The PDK used here is IHP SG13G2 with a modified .lib file: the timing, capacitance and power values were changed, while the .lef, .gds and wire RC files are unchanged. All results below are for the modified .lib, and differ from what the original PDK gives.

File: config.mk
export PLATFORM = ihp-sg13g2
export DESIGN_NAME = fetch_align_buffer
export DESIGN_NICKNAME = d
export VERILOG_FILES = /design/src/rtl/fetch_align_buffer.sv
export SDC_FILE = /design/constraint.sdc
export NUM_CORES = 1
export LEC_CHECK = 0
export ABC_AREA = 1
export BUFFER_PORTS_ARGS = -buffer_cell sg13g2_buf_4
export CAP_MARGIN = 20
export CORE_MARGIN = 18
export CORE_UTILIZATION = 50
export CTS_CLUSTER_SIZE = 4
export DETAILED_ROUTE_END_ITERATION = 6
export GPL_ROUTABILITY_DRIVEN = 0
export LIB_FILES = /design/modified/sg13g2_stdcell_typ_1p20V_25C.lib
export PLACE_DENSITY = 0.74
export SETUP_SLACK_MARGIN = 0.3
export SLEW_MARGIN = 20
export SYNTH_ARGS = -nofsm -noshare
export SYNTH_HDL_FRONTEND = slang
export SYNTH_SLANG_ARGS = --single-unit
File: constraint.sdc
create_clock -name clk -period 3.9 [get_ports clk]
set_input_delay 0.78 -clock clk [delete_from_list [all_inputs] [get_ports clk]]
set_output_delay 0.78 -clock clk [all_outputs]
set_load 0.005 [all_outputs]
File: src/rtl/fetch_align_buffer.sv
// Halfword realigner between the 32-bit fetch port and the RVC expander.
// Queues fetch words as halfwords and presents one 16- or 32-bit instruction per handshake.
module fetch_align_buffer #(
  parameter int          DataWidth = 32,
  parameter int          HW_DEPTH  = 4,
  parameter logic [31:0] RESET_PC  = 32'h0000_0000
) (
  input  logic                 clk,
  input  logic                 rst,
  input  logic [DataWidth-1:0] fetch_data,
  input  logic                 fetch_valid,
  output logic                 fetch_ready,
  input  logic                 redirect,
  input  logic [DataWidth-1:0] redirect_pc,
  output logic [15:0]          inst_lsb,
  output logic [15:0]          inst_msb,
  output logic                 inst_compressed,
  output logic [DataWidth-1:0] inst_pc,
  output logic                 inst_valid,
  input  logic                 inst_ready
);

  localparam int CntW = $clog2(HW_DEPTH) + 1;
  localparam int QW   = HW_DEPTH * 16;

  // Packed queue: halfword 0 (bits [15:0]) is always the oldest entry.
  logic [HW_DEPTH-1:0][15:0] q_q, q_d;
  logic [CntW-1:0]           count_q, count_d;
  logic                      drop_lo_q, drop_lo_d;
  logic [DataWidth-1:0]      pc_q, pc_d;

  logic                 hw0_rvc, has1, has2;
  logic                 push_fire, pop_fire;
  logic [1:0]           push_n, pop_n;
  logic [CntW-1:0]      base;
  logic [15:0]          push_lo;
  logic [QW-1:0]        shifted, push_mask, push_val;
  logic                 unused_pc_bit0;

  assign unused_pc_bit0 = redirect_pc[0];

  assign hw0_rvc = q_q[0][1:0] != 2'b11;
  assign has1    = count_q != '0;
  assign has2    = count_q >= CntW'(2);

  assign inst_valid      = !redirect && ((has1 && hw0_rvc) || has2);
  assign inst_compressed = has1 && hw0_rvc;
  assign inst_lsb        = q_q[0];
  assign inst_msb        = hw0_rvc ? 16'h0000 : q_q[1];
  assign inst_pc         = pc_q;
  assign fetch_ready     = (count_q <= CntW'(HW_DEPTH - 2)) && !redirect;

  assign push_fire = fetch_valid && fetch_ready;
  assign pop_fire  = inst_valid && inst_ready;
  assign push_n    = !push_fire ? 2'd0 : (drop_lo_q ? 2'd1 : 2'd2);
  assign pop_n     = !pop_fire ? 2'd0 : (inst_compressed ? 2'd1 : 2'd2);
  assign push_lo   = drop_lo_q ? fetch_data[31:16] : fetch_data[15:0];

  // Retire popped halfwords first, then land pushed ones right after the survivors.
  assign base      = count_q - CntW'(pop_n);
  assign shifted   = q_q >> {pop_n, 4'b0000};
  assign push_mask = QW'(push_n == 2'd2 ? 32'hFFFF_FFFF :
                         push_n == 2'd1 ? 32'h0000_FFFF : 32'h0000_0000) << {base, 4'b0000};
  assign push_val  = QW'({fetch_data[31:16], push_lo}) << {base, 4'b0000};

  always_comb begin
    q_d       = (shifted & ~push_mask) | (push_val & push_mask);
    count_d   = count_q + CntW'(push_n) - CntW'(pop_n);
    drop_lo_d = drop_lo_q && !push_fire;
    pc_d      = pc_q;
    if (pop_fire) begin
      pc_d = pc_q + (inst_compressed ? DataWidth'(2) : DataWidth'(4));
    end
    if (redirect) begin
      q_d       = q_q;
      count_d   = '0;
      drop_lo_d = redirect_pc[1];
      pc_d      = {redirect_pc[DataWidth-1:1], 1'b0};
    end
  end

  always_ff @(posedge clk or posedge rst) begin
    if (rst) begin
      q_q       <= '0;
      count_q   <= '0;
      drop_lo_q <= 1'b0;
      pc_q      <= RESET_PC;
    end else begin
      q_q       <= q_d;
      count_q   <= count_d;
      drop_lo_q <= drop_lo_d;
      pc_q      <= pc_d;
    end
  end

endmodule

File: ihp-sg13g2_excerpts/config.mk
# From ihp-sg13g2/config.mk (excerpt)
# The design's config.mk overrides what is set with ?=.
export DONT_USE_CELLS += \
sg13g2_lgcp_1 \
sg13g2_sighold \
sg13g2_slgcp_1 \
sg13g2_dfrbp_2
export IO_PLACER_V ?= Metal2
export IO_PLACER_H ?= Metal3
export MIN_ROUTING_LAYER    ?= Metal2
export MAX_ROUTING_LAYER    ?= Metal5
File: ihp-sg13g2_excerpts/tech.lef
# From ihp-sg13g2/lef/sg13g2_tech.lef (excerpt)
LAYER Metal1
  TYPE ROUTING ;
  DIRECTION HORIZONTAL ;
  PITCH 0.42 ;
  WIDTH 0.16 ;
END Metal1
LAYER Metal2
  TYPE ROUTING ;
  DIRECTION VERTICAL ;
  PITCH 0.48 ;
  WIDTH 0.20 ;
END Metal2
LAYER Metal3
  TYPE ROUTING ;
  DIRECTION HORIZONTAL ;
  PITCH 0.42 ;
  WIDTH 0.20 ;
END Metal3
LAYER Metal4
  TYPE ROUTING ;
  DIRECTION VERTICAL ;
  PITCH 0.48 ;
  WIDTH 0.20 ;
END Metal4
LAYER Metal5
  TYPE ROUTING ;
  DIRECTION HORIZONTAL ;
  PITCH 0.42 ;
  WIDTH 0.20 ;
END Metal5
# From ihp-sg13g2/lef/sg13g2_stdcell.lef (excerpt)
SITE CoreSite
  CLASS CORE ;
  SIZE 0.48 BY 3.78 ;
END CoreSite
File: ihp-sg13g2_excerpts/setRC.tcl
# From ihp-sg13g2/setRC.tcl (excerpt)
# Resistance in kohm and capacitance in pF, per um of wire. Final timing uses extracted values instead.
set_layer_rc -layer Metal2 -resistance 2.53519E-03 -capacitance 1.69121E-04
set_layer_rc -layer Metal3 -resistance 1.54329E-03 -capacitance 1.82832E-04
set_layer_rc -layer Metal4 -resistance 6.31424E-04 -capacitance 1.66454E-04
set_layer_rc -layer Metal5 -resistance 6.84051E-04 -capacitance 8.57431E-05
set_wire_rc -signal -resistance 2.07259E-03 -capacitance 1.73072E-04
set_wire_rc -clock -resistance 2.48603E-03 -capacitance 1.44812E-04
File: ihp-sg13g2_excerpts/modified/cells.lib
/* modified .lib (not the original values) */
/* Excerpt of the modified library that the flow read. Cells: for some kinds of gate, the type with
   the most total area after synthesis of run 1. Some cells of the worst setup path after synthesis
   of run 1 are included. Delay tables are given for some arcs of that path, cut to the rows and
   columns near its slews and loads. The other tables are samples, cut to their first index points.
   Everything else is left out. */
/* /design/modified/sg13g2_stdcell_typ_1p20V_25C.lib (modified) */
library (sg13g2_stdcell_typ_1p20V_25C) {
  delay_model : table_lookup;
  capacitive_load_unit (1,pf);
  leakage_power_unit : "1pW";
  time_unit : "1ns";
  voltage_unit : "1V";
  nom_voltage : 1.2;
  power_lut_template (POWER_7x7ds1) {
    variable_1 : input_transition_time;
    variable_2 : total_output_net_capacitance;
  }
  lu_table_template (TIMING_DELAY_7x7ds1) {
    variable_1 : input_net_transition;
    variable_2 : total_output_net_capacitance;
  }
  power_lut_template (passive_POWER_7x1ds1) {
    variable_1 : input_transition_time;
  }
  cell (sg13g2_a221oi_1) {
    area : 14.5152;
    cell_leakage_power : 173.642;
    pin (Y) {
      direction : "output";
      function : "!((A1*A2)+(B1*B2)+C1)";
      max_capacitance : 0.3;
      timing () {
        related_pin : "A1";
        timing_sense : negative_unate;
        timing_type : combinational;
        cell_rise (TIMING_DELAY_7x7ds1) {
          index_1 ("0.0186, 0.0966");
          index_2 ("0.001, 0.0234");
          values ( \
            "0.0800925, 0.230513", \
            "0.101353, 0.25335" \
          );
        }
      }
    }
    pin (A1) {
      direction : "input";
      capacitance : 0.00281822;
    }
    pin (A2) {
      direction : "input";
      capacitance : 0.00285235;
    }
    pin (B1) {
      direction : "input";
      capacitance : 0.0027783;
    }
    pin (B2) {
      direction : "input";
      capacitance : 0.00286956;
    }
    pin (C1) {
      direction : "input";
      capacitance : 0.0027131;
    }
  }
  cell (sg13g2_buf_1) {
    area : 7.2576;
    cell_leakage_power : 119.142;
    pin (X) {
      direction : "output";
      function : "A";
      max_capacitance : 0.3;
      timing () {
        related_pin : "A";
        timing_sense : positive_unate;
        timing_type : combinational;
        cell_fall (TIMING_DELAY_7x7ds1) {
          index_1 ("0.0186, 0.0966");
          index_2 ("0.001, 0.0234");
          values ( \
            "0.031092, 0.0636557", \
            "0.050434, 0.0838602" \
          );
        }
      }
    }
    pin (A) {
      direction : "input";
      capacitance : 0.00208232;
    }
  }
  cell (sg13g2_dfrbpq_1) {
    area : 48.9888;
    cell_leakage_power : 1010.82;
    pin (Q) {
      direction : "output";
      function : "IQ";
      max_capacitance : 0.3;
      timing () {
        related_pin : "CLK";
        timing_sense : non_unate;
        timing_type : rising_edge;
        cell_rise (TIMING_DELAY_7x7ds1) {
          index_1 ("0.0186, 0.0966, 0.174");
          index_2 ("0.001, 0.0234");
          values ( \
            "0.110982, 0.157305", \
            "0.137657, 0.184388", \
            "0.155882, 0.202527" \
          );
        }
      }
    }
    pin (CLK) {
      direction : "input";
      capacitance : 0.0034344;
      internal_power () {
        rise_power (passive_POWER_7x1ds1) {
          index_1 ("0.0186, 0.0966");
          values ( \
            "0.0140294, 0.0135388" \
          );
        }
      }
    }
    pin (D) {
      direction : "input";
      capacitance : 0.00176033;
    }
    pin (RESET_B) {
      direction : "input";
      capacitance : 0.00630746;
    }
    ff (IQ,IQN) {
      clear : "RESET_B'";
      clocked_on : "CLK";
      next_state : "D";
    }
  }
  cell (sg13g2_inv_1) {
    area : 5.4432;
    cell_leakage_power : 110.256;
    pin (Y) {
      direction : "output";
      function : "!(A)";
      max_capacitance : 0.3;
      timing () {
        related_pin : "A";
        timing_sense : negative_unate;
        timing_type : combinational;
        cell_rise (TIMING_DELAY_7x7ds1) {
          index_1 ("0.0186, 0.0966, 0.174");
          index_2 ("0.001, 0.0234");
          values ( \
            "0.0141896, 0.0585789", \
            "0.027485, 0.0878915", \
            "0.0341269, 0.111111" \
          );
        }
      }
    }
    pin (A) {
      direction : "input";
      capacitance : 0.00326889;
    }
  }
  cell (sg13g2_nand2_1) {
    area : 7.2576;
    cell_leakage_power : 90.9951;
    pin (Y) {
      direction : "output";
      function : "!(A*B)";
      max_capacitance : 0.3;
      internal_power () {
        related_pin : "B";
        rise_power (POWER_7x7ds1) {
          index_1 ("0.0186, 0.0966");
          index_2 ("0.001, 0.0234");
          values ( \
            "0.0020716, 0.00222829", \
            "0.00190959, 0.00208372" \
          );
        }
      }
    }
    pin (A) {
      direction : "input";
      capacitance : 0.00259734;
    }
    pin (B) {
      direction : "input";
      capacitance : 0.00268031;
    }
  }
  cell (sg13g2_nand3_1) {
    area : 9.072;
    pin (Y) {
      direction : "output";
      function : "!(A*B*C)";
      max_capacitance : 0.3;
      timing () {
        related_pin : "B";
        timing_sense : negative_unate;
        timing_type : combinational;
        cell_fall (TIMING_DELAY_7x7ds1) {
          index_1 ("0.0186, 0.0966");
          index_2 ("0.001, 0.0234, 0.039");
          values ( \
            "0.0314557, 0.111299, 0.16617", \
            "0.0467875, 0.131608, 0.186756" \
          );
        }
      }
    }
    pin (A) {
      direction : "input";
      capacitance : 0.00259179;
    }
    pin (B) {
      direction : "input";
      capacitance : 0.00270854;
    }
    pin (C) {
      direction : "input";
      capacitance : 0.00268125;
    }
  }
  cell (sg13g2_nor2b_1) {
    area : 9.072;
    cell_leakage_power : 145.889;
    pin (Y) {
      direction : "output";
      function : "!(A+!B_N)";
      max_capacitance : 0.3;
      timing () {
        related_pin : "A";
        timing_sense : negative_unate;
        timing_type : combinational;
        cell_rise (TIMING_DELAY_7x7ds1) {
          index_1 ("0.0186, 0.0966");
          index_2 ("0.001, 0.0234");
          values ( \
            "0.0310834, 0.147917", \
            "0.0512636, 0.178957" \
          );
        }
      }
    }
    pin (A) {
      direction : "input";
      capacitance : 0.00236802;
    }
    pin (B_N) {
      direction : "input";
      capacitance : 0.0018354;
    }
  }
  cell (sg13g2_o21ai_1) {
    area : 9.072;
    cell_leakage_power : 214.022;
    pin (Y) {
      direction : "output";
      function : "!((A1+A2)*B1)";
      max_capacitance : 0.3;
      timing () {
        related_pin : "A1";
        timing_sense : negative_unate;
        timing_type : combinational;
        cell_rise (TIMING_DELAY_7x7ds1) {
          index_1 ("0.0186, 0.0966");
          index_2 ("0.001, 0.0234");
          values ( \
            "0.0421101, 0.140885", \
            "0.0600694, 0.1613" \
          );
        }
      }
      internal_power () {
        related_pin : "B1";
        rise_power (POWER_7x7ds1) {
          index_1 ("0.0186, 0.0966, 0.174");
          index_2 ("0.001, 0.0234");
          values ( \
            "0.00176066, 0.00229458", \
            "0.00160122, 0.0020492", \
            "0.00175537, 0.00189881" \
          );
        }
      }
    }
    pin (A1) {
      direction : "input";
      capacitance : 0.00330412;
    }
    pin (A2) {
      direction : "input";
      capacitance : 0.00327379;
    }
    pin (B1) {
      direction : "input";
      capacitance : 0.00314544;
    }
  }
  cell (sg13g2_or2_1) {
    area : 9.072;
    cell_leakage_power : 267.705;
    pin (X) {
      direction : "output";
      function : "(A+B)";
      max_capacitance : 0.3;
      timing () {
        related_pin : "A";
        timing_sense : positive_unate;
        timing_type : combinational;
        cell_rise (TIMING_DELAY_7x7ds1) {
          index_1 ("0.0186, 0.0966");
          index_2 ("0.001, 0.0234, 0.039");
          values ( \
            "0.055803, 0.121118, 0.164116", \
            "0.0925951, 0.158428, 0.201479" \
          );
        }
      }
    }
    pin (A) {
      direction : "input";
      capacitance : 0.00251812;
    }
    pin (B) {
      direction : "input";
      capacitance : 0.00234306;
    }
  }
  cell (sg13g2_tielo) {
    area : 7.2576;
    cell_leakage_power : 64.7898;
    pin (L_LO) {
      direction : "output";
      function : "0";
    }
  }
  cell (sg13g2_xnor2_1) {
    area : 14.5152;
    cell_leakage_power : 231.773;
    pin (Y) {
      direction : "output";
      function : "!(A^B)";
      max_capacitance : 0.3;
      timing () {
        related_pin : "A";
        timing_sense : non_unate;
        timing_type : combinational;
        cell_rise (TIMING_DELAY_7x7ds1) {
          index_1 ("0.0186, 0.0966");
          index_2 ("0.001, 0.0234, 0.039");
          values ( \
            "0.041885, 0.14354, 0.212787", \
            "0.0630921, 0.168309, 0.237837" \
          );
        }
      }
    }
    pin (A) {
      direction : "input";
      capacitance : 0.00505961;
    }
    pin (B) {
      direction : "input";
      capacitance : 0.00457948;
    }
  }
}
The following results are with the modified .lib, not the original.
# Word level (Yosys, flattened, before mapping)
# Index checks and enable logic that the tools add are counted.
[totals]
register_bits = 100
out_inout_bits = 67
in_bits = 69
elab_cells = 47
[classes]
muxes = 13
reduce_logical = 11
eq_ne = 3
add_sub_neg = 4
shifts = 3
bitwise = 4
n_lt_le_gt_ge = 2
[ops]
columns = ["cell", "count"]
rows = [
  ["64-bit bitwise AND", 2],
  ["32-bit by 7-bit left shift with 64-bit output", 2],
  ["32-bit 2-to-1 mux", 3],
  ["64-bit inverter", 1],
  ["64-bit bitwise OR", 1],
  ["64-bit by 6-bit right shift with 64-bit output", 1],
  ["16-bit 2-to-1 mux", 3],
  ["32-bit by 3-bit adder with 32-bit output", 1],
  ["2-bit 2-to-1 mux", 4],
  ["1-bit logical AND", 6],
  ["3-bit 2-to-1 mux", 2],
  ["3-bit by 2-bit subtractor with 3-bit output", 2],
  ["3-bit by 2-bit adder with 3-bit output", 1],
  ["3-bit by 2-bit greater-or-equal comparator with 1-bit output, second input constant", 1],
  ["3-bit by 2-bit less-or-equal comparator with 1-bit output, second input constant", 1],
  ["3-bit nonzero test", 1],
  ["2-bit by 1-bit == test with 1-bit output, second input constant", 1],
  ["2-bit == test, second input constant", 1],
  ["1-bit logical NOT", 2],
  ["2-bit != test, second input constant", 1],
  ["2-bit nonzero test", 1],
  ["1-bit logical OR", 1],
  ["1-bit 2-to-1 mux", 1],
]

# Longest topological paths before layout
# Gate-level depths: netlist of run 1.
[depth]
ltp_word = 11
mapped_depth = 20
depth_no_buf = 17

# Worst setup path before layout of run 1
# Ideal clock, no wire load.
[synth_timing]
path_kind = "input to output"
from = "input redirect"
to = "output fetch_ready"
t_required_ps = 3120
path_slack_ps = 2155
stages = 4
arrival_ps = 965
cell_sequence = "buf_1 inv_1 nand3_1 inv_1"
[synth_via]
elab_chain_cells = 2
[synth_rtl]
columns = ["element", "line_no", "text"]
rows = [
  ["start: declaration", "13", "input logic redirect,"],
  ["1-bit logical NOT", "51", "assign fetch_ready = (count_q <= CntW'(HW_DEPTH - 2)) && !redirect;"],
  ["1-bit logical AND", "51", ""],
  ["end: declaration", "12", "output logic fetch_ready,"],
]
# No other way between the ends.

# Worst setup path in the final report of run 1
[layout_timing]
from = "input redirect"
to = "register q_q (netlist bit inst_lsb[5])"
[layout_via]
elab_chain_cells = 11
[layout_rtl]
columns = ["element", "line_no", "text"]
rows = [
  ["1-bit logical NOT", "46, 51", ""],
  ["1-bit logical AND", "51", ""],
  ["1-bit logical AND", "53", "assign push_fire = fetch_valid && fetch_ready;"],
  ["2-bit 2-to-1 mux", "55", "assign push_n = !push_fire ? 2'd0 : (drop_lo_q ? 2'd1 : 2'd2);"],
  ["2-bit by 1-bit == test with 1-bit output", "63", "push_n == 2'd1 ? 32'h0000_FFFF : 32'h0000_0000) << {base, 4'b0000};"],
  ["16-bit 2-to-1 mux", "63", ""],
  ["32-bit 2-to-1 mux", "62", "assign push_mask = QW'(push_n == 2'd2 ? 32'hFFFF_FFFF :"],
  ["32-bit by 7-bit left shift with 64-bit output", "62", ""],
  ["64-bit inverter", "67", "q_d = (shifted & ~push_mask) | (push_val & push_mask);"],
  ["64-bit bitwise AND", "67", ""],
  ["64-bit bitwise OR", "67", ""],
  ["end signal: assignment", "89", "q_q <= q_d;"],
  ["end: declaration", "27", "logic [HW_DEPTH-1:0][15:0] q_q, q_d;"],
]
# Several ways; a longest one is shown, not always the timed one.
# A chain may end at the register's enable or synchronous reset.

# Cells and area after synthesis of run 1, for the excerpt's cell types
[synth_cells_by_type]
columns = ["cell", "count", "total_area_um2"]
rows = [
  ["dfrbpq_1", 99, 4849.9],
  ["nand2_1", 212, 1538.6],
  ["o21ai_1", 118, 1070.5],
  ["nand3_1", 103, 934.4],
  ["inv_1", 113, 615.1],
  ["buf_1", 69, 500.8],
  ["a221oi_1", 23, 333.8],
  ["nor2b_1", 21, 190.5],
  ["xnor2_1", 7, 101.6],
  ["or2_1", 4, 36.3],
  ["tielo", 1, 7.3],
  ["other types (11)", 116, 1090.5],
  ["total", 886, 11269.2],
]

# Cell delays on the worst setup path before layout of run 1
# Ideal clock, no wire load.
[synth_path_start]
path_kind = "input to output"
port_arrival_ns = 0.7800
[synth_arcs]
columns = ["cell", "pins", "edges", "in_slew_ns", "load_pF", "cell_delay_ns"]
rows = [
  ["buf_1", "A to X", "fall to fall", 0.0000, 0.0155, 0.0475],
  ["inv_1", "A to Y", "fall to rise", 0.0333, 0.0206, 0.0582],
  ["nand3_1", "B to Y", "rise to fall", 0.0634, 0.0032, 0.0484],
  ["inv_1", "A to Y", "fall to rise", 0.0332, 0.0076, 0.0307],
]
[synth_capture]
arrival_ns = 0.9648
t_required_ns = 3.1200
path_slack_ns = 2.1552

The following results are with the modified .lib, not the original.
==> run metrics, run 1 <==
outcome finished with violations; failing checks fanout limit; CP Data Required Time roughly 4000 ps; Cell Area, Synth 11,300 µm²; final setup fails 0; Mapped Cells 886; busiest grt layer Metal2; Synth cell types 22; Tapcells 0; height of the die between 150 and 200 µm; CP most frequent cell nand2_1; synth warn 1; wire per inst about 24 µm; max incr delay on CP around 130 ps; first-pass GRT wire length approximately 40 mm; max-fanout violation count 1; Buf/Inv on CP 7; syn_area_per_cell about 13 µm²; Final HPWL DP 20.9 mm; number of global-route vias before repair between 6,000 and 7,000; Crit Path Category in -> reg; number of buffers created by CTS 17; Metal2 capacity usage during global routing 25.8%; Final WS setup roughly 2000 ps; Fin Setup TNS 0 ps; TritonRoute pass-1 iters 4; grt Metal4 use 0%; Post-DP Area around 13,000 µm²; clock latency on the worst-skew pair between 150 and 200 ps; Site Rows 39; Slew @ Worst Pin between 150 and 200 ps; hold_sp q_q[56]$_DFFE_PP0N_; DRT iter0 DRCs roughly 400; synthesized net count 955; die area 34,600 µm²; DRC Markers 0; CTS sink count 99; Core Area approximately 22,000 µm²; final non-filler cell area ~14,000 µm²; Seq/Total Area, Yosys a little over two fifths; FF-to-FF End inst_lsb[5]$_DFFE_PP0N_; antenna violations before repair 0; share of layout cells above drive strength 1 around 16%; dpl cells 1,032; VDD IR max 6.50 mV; skew final roughly 3.1 ps; total power ~5.3 mW; Finished Layout Cells between 1,000 and 1,500; hold_buf cts 0; I/O Buffers between 100 and 150; pre-CTS setup slack around 1800 ps; pwr dens approximately 370 nW/µm²; worst reg-to-reg setup slack approximately 2300 ps; pin count of the biggest net entering global routing 17; die width ~190 µm; initial core utilization between 50% and 60%; Slew Viols, Final 0; min cycle time layout between 1500 and 2000 ps; Hold Crit Class reg -> reg; Slowest-stage cell, CP nor2_1; Max-slew headroom between 90% and 100%; Worst Reg-to-Reg Cells 18; area grow syn2layout 26.3%; final net count 1,120; delay-heaviest family, CP buffers and inverters; LEAKAGE 700 nW; IO Count 136; CTS tree built; FF-to-FF Start count_q[0]$_DFF_PP0_; Hold Path End q_q[56]$_DFFE_PP0N_; post-cts sizing count 0; postcts setup bufs 0; Max Cap Violations 0; grt ovf 0; Peak Freq between 500 and 600 MHz; routed via count ~6,400; startpoint types input pin; unrepaired setup endpoints after global routing no; Routed WL about 26 mm; Clock Path Buffers 2; H-tree depth 4; final hold viol count 0; critical-path cell list buf_4, a21oi_1, nand2_1, nor2_1, inv_1, nand2_1, nand2_1, inv_1, nand2_1, inv_1, nand2_1, inv_1, buf_1, buf_1, nand3_1, o21ai_1; crit share post-route between 40% and 50%; Hold Path Depth 2; vias per cell 5.99; diode count 0; CP endpoint kind register; crit-path max FO 8; Clock transition at path regs 20 ps; FF+latch count, synth 99; number of routed nets with antenna violations 0; global routing usage on Metal3 between 15 and 20%; GRT Overall Usage around a tenth; Worst EP arrival around 2000 ps; Root Buffer buf_8
cells in the final DEF, fill, tap and decap left out, types with 2 or more instances in the layout:
| master | Yosys | final |
|---|---|---|
| nand3b_1 | 2 | 2 |
| or2_1 | 4 | 4 |
| inv_1 | 113 | 113 |
| buf_4 | 0 | 146 |
| nand4_1 | 17 | 17 |
| xnor2_1 | 7 | 7 |
| a21o_1 | 5 | 5 |
| nor2_1 | 15 | 15 |
| nor2_2 | 3 | 3 |
| a221oi_1 | 23 | 23 |
| inv_4 | 3 | 3 |
| nand3_1 | 103 | 103 |
| inv_2 | 2 | 2 |
| nor2b_1 | 21 | 21 |
| a21oi_1 | 25 | 25 |
| dfrbpq_1 | 99 | 99 |
| buf_16 | 0 | 16 |
| o21ai_1 | 118 | 118 |
| nand2b_1 | 42 | 42 |
| buf_1 | 69 | 82 |
| nand2_1 | 212 | 212 |
worst register-to-register path, stage delays in order, from the launching register on:
cell and delay, ps:
dfrbpq_1 180, inv_4 30, nand3_1 30, nand2_1 60, a21oi_1 70, nand2_1 100
nor2_1 130, inv_1 110, nand2_1 30, nand2_1 80, inv_1 50, nand2_1 30
inv_1 30, nand2_1 130, inv_1 130, buf_1 110, buf_1 100, nand3_1 50
o21ai_1 20
cell families after synthesis:
family / Yosys count / synth area share, %
flip-flops: 99 / 43.0
XOR/XNOR: 7 / 0.902
AND/OR/NAND/NOR: 421 / 30.6
AO/OA/AOI/OAI: 171 / 15.0
buffers and inverters: 187 / 10.3
other: 1 / 0.0644
power breakdown:
part	total, mW	switching, mW	internal (mW)
clock network	1.23	0.336	0.889
registers	2.59	0.186	2.41
logic	1.48	0.760	0.720
total	5.30	1.28	4.02
flip-flops by register name (all words and copies together), names as in the netlist:
register / count
inst_lsb: 16
count_q: 3
drop_lo_q: 1
q_q: 48
inst_pc: 31
cell type report:
| class | instances | area [µm²] |
|---|---|---|
| Clock buffer | 30 | 938 |
| Fill cell | 1186 | 7850 |
| Inverter | 118 | 662 |
| Multi-Input combinational cell | 599 | 5250 |
| Sequential cell | 99 | 4850 |
| Tie cell | 1 | 7.26 |
| Timing Repair Buffer | 215 | 2530 |
worst max-delay path by stage:
stage | start | endpoint | depth (start not counted)
2_1_floorplan | rst | count_q[0]$_DFF_PP0_ | 1
3_3_place_gp | redirect | inst_lsb[6]$_DFFE_PP0N_ | 16
3_5_place_dp | redirect | inst_lsb[6]$_DFFE_PP0N_ | 16
4_1_cts | redirect | inst_lsb[4]$_DFFE_PP0N_ | 16
5_1_grt | redirect | inst_lsb[6]$_DFFE_PP0N_ | 16
6_report | redirect | inst_lsb[5]$_DFFE_PP0N_ | 16
layer usage:
metal | wire [µm] | vias to the layer above
Metal5 | 23 | -
Metal2 | 13200 | 2876
Metal1 | - | 3283
Metal4 | 1030 | 3
Metal3 | 11500 | 195
Yosys cell counts:
cell type	instances	area share, %
or2_1	4	0.32
tielo	1	0.064
a221oi_1	23	3.0
nor2_2	3	0.29
xnor2_1	7	0.90
nand4_1	17	1.6
nor2_1	15	0.97
nor2b_1	21	1.7
buf_1	69	4.4
nor3_1	1	0.081
a21o_1	5	0.56
inv_2	2	0.13
nand3b_1	2	0.23
inv_4	3	0.29
nand2_1	212	14
o21ai_1	118	9.5
dfrbpq_1	99	43
a21oi_1	25	2.0
inv_1	113	5.5
nand2b_1	42	3.4
nand2_2	1	0.097
nand3_1	103	8.3
through the flow:
| step | util, % | hold slack, ps |
|---|---|---|
| 6_report | 64.5 | 195 |
| 2_1_floorplan | - | 182 |
| 4_1_cts | 64.5 | 197 |
| 3_3_place_gp | 60.2 | 191 |
| 5_1_grt | 64.5 | 206 |
| 3_5_place_dp | 60.2 | 193 |
No activity file was read; power rests on OpenSTA's default activity.
==> run 2, diff against run 1 <==
==> constraint.sdc (replaced) <==
create_clock -name clk -period 1.83 [get_ports clk]
set_input_delay 0.366 -clock clk [delete_from_list [all_inputs] [get_ports clk]]
set_output_delay 0.366 -clock clk [all_outputs]
set_load 0.005 [all_outputs]
The following results are with the modified .lib, not the original.
==> run 2 against run 1 <==
The flow still finishes with violations (fanout limit). Critical path depth up 5. Setup slack worse by 1600 ps. Design area up 0.56%. Routed wire length up 0.72%.
==> run metrics, run 2 (synthesized netlist as in run 1, its figures left out) <==
DRT iter0 DRCs 424 (+5.7%); wire per inst 24.3 µm (+0.16%); pin count of the biggest net entering global routing 17 (unchanged); final hold viol count 0 (unchanged); area of the multi-input gates 5260 µm² (+0.21%); total power 11.3 mW (+110%); Max Cap Violations 0 (unchanged); area grow syn2layout 27.0%; max reg flops 48 (unchanged); initial core utilization 51.0% (unchanged); hold_sp q_q[55]$_DFFE_PP0N_; Hold Crit Class reg -> reg; die area 34,600 µm² (unchanged); share of layout cells above drive strength 1 17.1% (+0.94 points); Root Buffer buf_8; Max-slew headroom 91.2% (-1.8 points); height of the die 186 µm (unchanged); pwr dens 792 nW/µm² (+110%); Peak Freq 702 MHz; unrepaired setup endpoints after global routing no; GRT Overall Usage 10.2% (+0.10 points); Worst EP arrival 1500 ps (-500 ps); routed via count 6,320 (-0.58%); LEAKAGE 695 nW (-0.82%); H-tree depth 4 (unchanged); Slew @ Worst Pin 220 ps (+44.3 ps); crit share post-route between 70% and 80%; antenna violations before repair 0 (unchanged); I/O Buffers 133 (unchanged); Clock transition at path regs 20 ps (about the same); outcome finished with violations; worst setup path startpoint count_q[0]$_DFF_PP0_; Setup crit end inst_pc[30]$_DFFE_PP0P_; Fin Setup TNS 0 ps (unchanged); final net count 1,126 (+0.54%); number of routed nets with antenna violations 0 (unchanged); CP endpoint kind register; VDD IR max 11.0 mV (+69%); Clock Path Buffers 2 (unchanged); startpoint types register; Tapcells 0 (unchanged); failing checks fanout limit; FF-to-FF End inst_pc[30]$_DFFE_PP0P_; worst reg-to-reg setup slack 410 ps (-1920 ps); number of global-route vias before repair 6,233 (+1.0%); DRC Markers 0 (unchanged); max-fanout violation count 1 (unchanged); CP Data Required Time 1910 ps (-2060 ps); clock latency on the worst-skew pair 160 ps (about the same); Biggest register q_q; commonest non-fill, non-tap cell in the layout nand2_1; skew final 5.80 ps (+2.71 ps); first-pass GRT wire length 40.4 mm (+0.70%); Routed WL 25.9 mm (+0.72%); Final HPWL DP 21.0 mm (+0.69%); CTS sink count 99 (unchanged); Core Area 22,100 µm² (unchanged); TritonRoute pass-1 iters 4 (unchanged); WHS 193 ps (-1.81 ps); Site Rows 39 (unchanged); fill count 1,190 (+0.34%); grt ovf 0 (unchanged); Worst Reg-to-Reg Cells 21 (+3); FF-to-FF Start count_q[0]$_DFF_PP0_; Crit Path Category reg -> reg; vias per cell 5.92 (-1.1%); most frequent cells in the layout 210 x nand2_1, 148 x buf_4, 118 x o21ai_1; diode count 0 (unchanged); crit-path max FO 5 (-3); number of buffers created by CTS 17 (unchanged); final setup fails 0 (unchanged); Reg area 4850 µm² (unchanged); die width 186 µm (unchanged); hold_buf cts 0 (unchanged); IO Count 136 (unchanged); Slew Viols, Final 0 (unchanged); CTS tree built; min cycle time layout between 1000 and 1500 ps
-- run 2: repair_timing --
action                                 in CTS  in global routing
setup endpoints to repair                   0                 52
setup buffers                               0                  7
gates resized for setup                     0                  4
endpoints found under the hold margin       0                  0
-- run 2: area by class of cell --
| type | instances | area share (%) |
|---|---|---|
| Clock buffer | 30 | 6.55 |
| Inverter | 118 | 4.65 |
| Multi-Input combinational cell | 599 | 36.8 |
| Sequential cell | 99 | 33.9 |
| Tie cell | 1 | 0.0507 |
| Timing Repair Buffer | 221 | 18.1 |
-- run 2: how the worst min path moves through the flow --
stage	depth (start not counted)	end	slack, ps
5_1_grt	2	q_q[57]$_DFFE_PP0N_	210
6_report	2	q_q[55]$_DFFE_PP0N_	190
3_3_place_gp	2	q_q[56]$_DFFE_PP0N_	190
2_1_floorplan	2	q_q[48]$_DFFE_PP0N_	180
3_5_place_dp	2	q_q[55]$_DFFE_PP0N_	190
4_1_cts	2	q_q[55]$_DFFE_PP0N_	190
-- run 2: stage by stage --
stage | setup WS (ps) | std cells | util [%] | instance area [µm²]
finish | 406 | 1068 | 64.8 | 14300
global route | 272 | 1068 | 64.8 | 14300
CTS | 333 | 1061 | 64.4 | 14200
detailed placement | 238 | 1031 | 60.2 | 13300
global placement | 260 | 1031 | 60.2 | 13300
floorplan | 560 | 886 | - | 11300
-- run 2: worst max-delay path, stage by stage, from the launching register on --
cell	delay, ps
dfrbpq_1	160
inv_4	20
nand3_1	50
nand3_1	50
nand4_1	70
buf_4	60
inv_2	20
nand4_1	100
inv_2	40
nand4_1	100
nor2_2	110
nand4_1	90
buf_4	60
nor2_2	60
nand4_1	60
buf_2	60
nor2_2	50
buf_2	60
nand2_1	30
nand2b_1	20
nand3_1	40
nand3_1	20
-- run 2: per-layer routing --
metal / wire [µm] / vias up / GRT usage (%)
Metal5: 17 / - / 0
Metal4: 778 / 2 / 0.0909
Metal3: 11500 / 160 / 15.9
Metal2: 13700 / 2843 / 25.9
Metal1: - / 3315 / -
-- run 2: power by group --
group / total (mW) / internal (mW) / switching [mW]
logic: 3.20 / 1.56 / 1.64
registers: 5.54 / 5.13 / 0.406
clock network: 2.60 / 1.89 / 0.704
==> run 3, diff against run 2 <==
--- a/config.mk
+++ b/config.mk
@@ -14,7 +14,7 @@
 export DETAILED_ROUTE_END_ITERATION = 6
 export GPL_ROUTABILITY_DRIVEN = 0
 export LIB_FILES = /design/modified/sg13g2_stdcell_typ_1p20V_25C.lib
-export PLACE_DENSITY = 0.74
+export PLACE_DENSITY = 0.77
 export SETUP_SLACK_MARGIN = 0.3
 export SLEW_MARGIN = 20
 export SYNTH_ARGS = -nofsm -noshare
==> constraint.sdc (replaced) <==
create_clock -name clk -period 1.3 [get_ports clk]
set_input_delay 0.26 -clock clk [delete_from_list [all_inputs] [get_ports clk]]
set_output_delay 0.26 -clock clk [all_outputs]
set_load 0.005 [all_outputs]
The following results are with the modified .lib, not the original.
==> run 3 against run 2 <==
The flow finishes with violations (fanout limit, setup timing). Non-clock buffer count rose by 121. Highest routed layer unchanged. Largest power group unchanged. Clock-buffer cell count rose by 2. First-iteration DRC count rose by 50%. Combinational power rose by 86%. Setup slack got worse by 460 ps. Critical path type unchanged. Die area did not move. Maximum frequency rose by 4.9%. Design area rose by 11%.
==> run metrics, run 3 (synthesized netlist as in run 1, its figures left out) <==
worst reg-to-reg setup slack -60 ps (-460 ps); clock latency on the worst-skew pair 160 ps (about the same); CP most frequent cell buf_2; pin count of the biggest net entering global routing 17 (unchanged); GRT Overall Usage 11.0% (+0.74 points); share of layout cells above drive strength 1 24.9% (+7.7 points); max-fanout violation count 1 (unchanged); antenna violations before repair 0 (unchanged); CP endpoint kind register; DRT iter0 DRCs 636 (+50%); unrepaired setup endpoints after global routing yes; hold_sp q_q[58]$_DFFE_PP0N_; Sw Pwr 4.37 mW (+59%); Hold Crit Class reg -> reg; number of buffers created by CTS 17 (unchanged); VDD IR max 25.5 mV (+130%); area of the multi-input gates 5390 µm² (+2.6%); pwr dens 1100 nW/µm² (+39%); Clk network pwr share 21.2% (-1.7 points); number of global-route vias before repair 6,553 (+5.1%); height of the die 186 µm (unchanged); total power 17.5 mW (+54%); Max Cap Violations 0 (unchanged); H-tree depth 4 (unchanged); final net count 1,247 (+11%); Worst Reg-to-Reg Cells 27 (+29%); DRC Markers 0 (unchanged); outcome finished with violations; diode count 0 (unchanged); WHS 199 ps (+5.67 ps); final non-filler cell area 15,900 µm² (+11%); IO Count 136 (unchanged); crit-path max FO 2 (-3); max incr delay on CP 130 ps (-30 ps); vias per cell 5.92 (+0.10%); die width 186 µm (unchanged); first-pass GRT wire length 43.4 mm (+7.4%); FF-to-FF End inst_pc[8]$_DFFE_PP0P_; CP Data Required Time 1370 ps (-540 ps); Final HPWL DP 21.2 mm (+0.78%); CTS tree built; CTS sink count 99 (unchanged); Slew Viols, Final 0 (unchanged); Site Rows 39 (unchanged); TritonRoute pass-1 iters 5 (+1); final setup fails 2 (+2); Power Internal 13.1 mW (+53%); crit share post-route 104% (+27 points); skew final 6.00 ps (+0.195 ps); Worst EP arrival 1420 ps (-80 ps); routed via count 7,055 (+12%); Hold Path Depth 2 (unchanged); fill count 1,007 (-15%); Sw Ratio 25.0% (+0.72 points); area grow syn2layout 40.8%; max reg flops 48 (unchanged); dpl cells 1,047 (+1.6%); Clock Path Buffers 2 (unchanged); Slowest-stage cell, CP dfrbpq_2; Biggest register q_q; hold_buf cts 0 (unchanged); Post-DP Area 13,500 µm² (+1.5%); failing checks fanout limit, setup timing; I/O Buffers 133 (unchanged); Finished Layout Cells 1,191 (+12%); Max-slew headroom 93.2% (+1.9 points); Root Buffer buf_8; number of routed nets with antenna violations 0 (unchanged); Core Area 22,100 µm² (unchanged); LEAKAGE 639 nW (-7.9%); Slew @ Worst Pin 171 ps (-48.8 ps); commonest non-fill, non-tap cell in the layout nand2_1; Clock transition at path regs 20 ps (about the same); Flop pwr share 44.7% (-4.2 points); initial core utilization 51.0% (unchanged); most frequent cells in the layout 193 x nand2_1, 150 x buf_4, 140 x buf_1; FF-to-FF Start count_q[0]$_DFF_PP0_; Hold Path End q_q[58]$_DFFE_PP0N_; Routed WL 30.2 mm (+17%); min cycle time layout 1360 ps (-67.0 ps); die area 34,600 µm² (unchanged); wire per inst 25.4 µm (+4.5%); Tapcells 0 (unchanged); grt ovf 0 (unchanged); Final WS setup -56.6 ps (-463 ps); Reg area 4860 µm² (+0.11%); Crit Path Category reg -> reg; Peak Freq 737 MHz (+4.9%); Comb power frac 34.0% (+5.8 points); final hold viol count 0 (unchanged); startpoint types register
==> run 3: cell types whose count changed in the layout (fill, tap and decap cells not counted), sizes merged <==
cell	delta
buf	+123
==> run 3: power groups by stage <==
| stage | clock [mW] | combinational [mW] | sequential (mW) |
|---|---|---|---|
| after floorplan | 0 | 3.05 | 7.61 |
| after global placement | 0 | 4.52 | 7.80 |
| after detailed placement | 0 | 4.57 | 7.82 |
| after CTS | 3.72 | 4.84 | 7.80 |
| after global routing | 3.84 | 6.46 | 7.93 |
| final | 3.71 | 5.94 | 7.82 |
==> run 3: cell type report <==
cell class	instances	area share (%)
Sequential cell	99	30.6
Tie cell	1	0.0457
Clock buffer	32	6.00
Timing Repair Buffer	342	24.9
Multi-Input combinational cell	599	34.0
Inverter	118	4.47
==> run 3: how the worst max path moves through the flow <==
stage                               startpoint                 endpoint  cells after the start
final                     count_q[0]$_DFF_PP0_   inst_pc[8]$_DFFE_PP0P_                     27
after global routing      count_q[0]$_DFF_PP0_   inst_pc[8]$_DFFE_PP0P_                     27
after CTS                 count_q[2]$_DFF_PP0_  inst_pc[31]$_DFFE_PP0P_                     18
after detailed placement  count_q[0]$_DFF_PP0_  inst_pc[29]$_DFFE_PP0P_                     15
after global placement    count_q[0]$_DFF_PP0_  inst_pc[29]$_DFFE_PP0P_                     15
after floorplan           count_q[0]$_DFF_PP0_  inst_pc[29]$_DFFE_PP0P_                     15
==> run 3: per-layer routing <==
layer	vias to the layer above	routed length [µm]	track usage (%)
Metal5	-	24	0
Metal4	6	2030	0.286
Metal2	3153	15400	27.0
Metal1	3549	-	-
Metal3	347	12700	17.6
==> run 3: timing repair <==
action                                  4_1_cts  5_1_grt
endpoints found under the hold margin         0        0
pin swaps                                    14       39
endpoints found under the setup margin       82       93
resized for setup                            31       98
setup buffers                                62       50
==> run 3: metrics by stage <==
step	utilization (%)	setup TNS [ps]	worst slack (ps)
global placement	61.1	0	81.8
global route	71.9	-1130	-145
floorplan	-	0	130
detailed placement	61.1	0	14.6
CTS	67.9	0	90.3
finish	71.9	-57.7	-56.6
==> run 3: worst max-delay path, delay by kind of cell (launching register included) <==
kind | cells | cell delay (ps)
buf+inv | 21 | 760
simple gates | 4 | 280
flops | 1 | 130
compound gates | 2 | 100
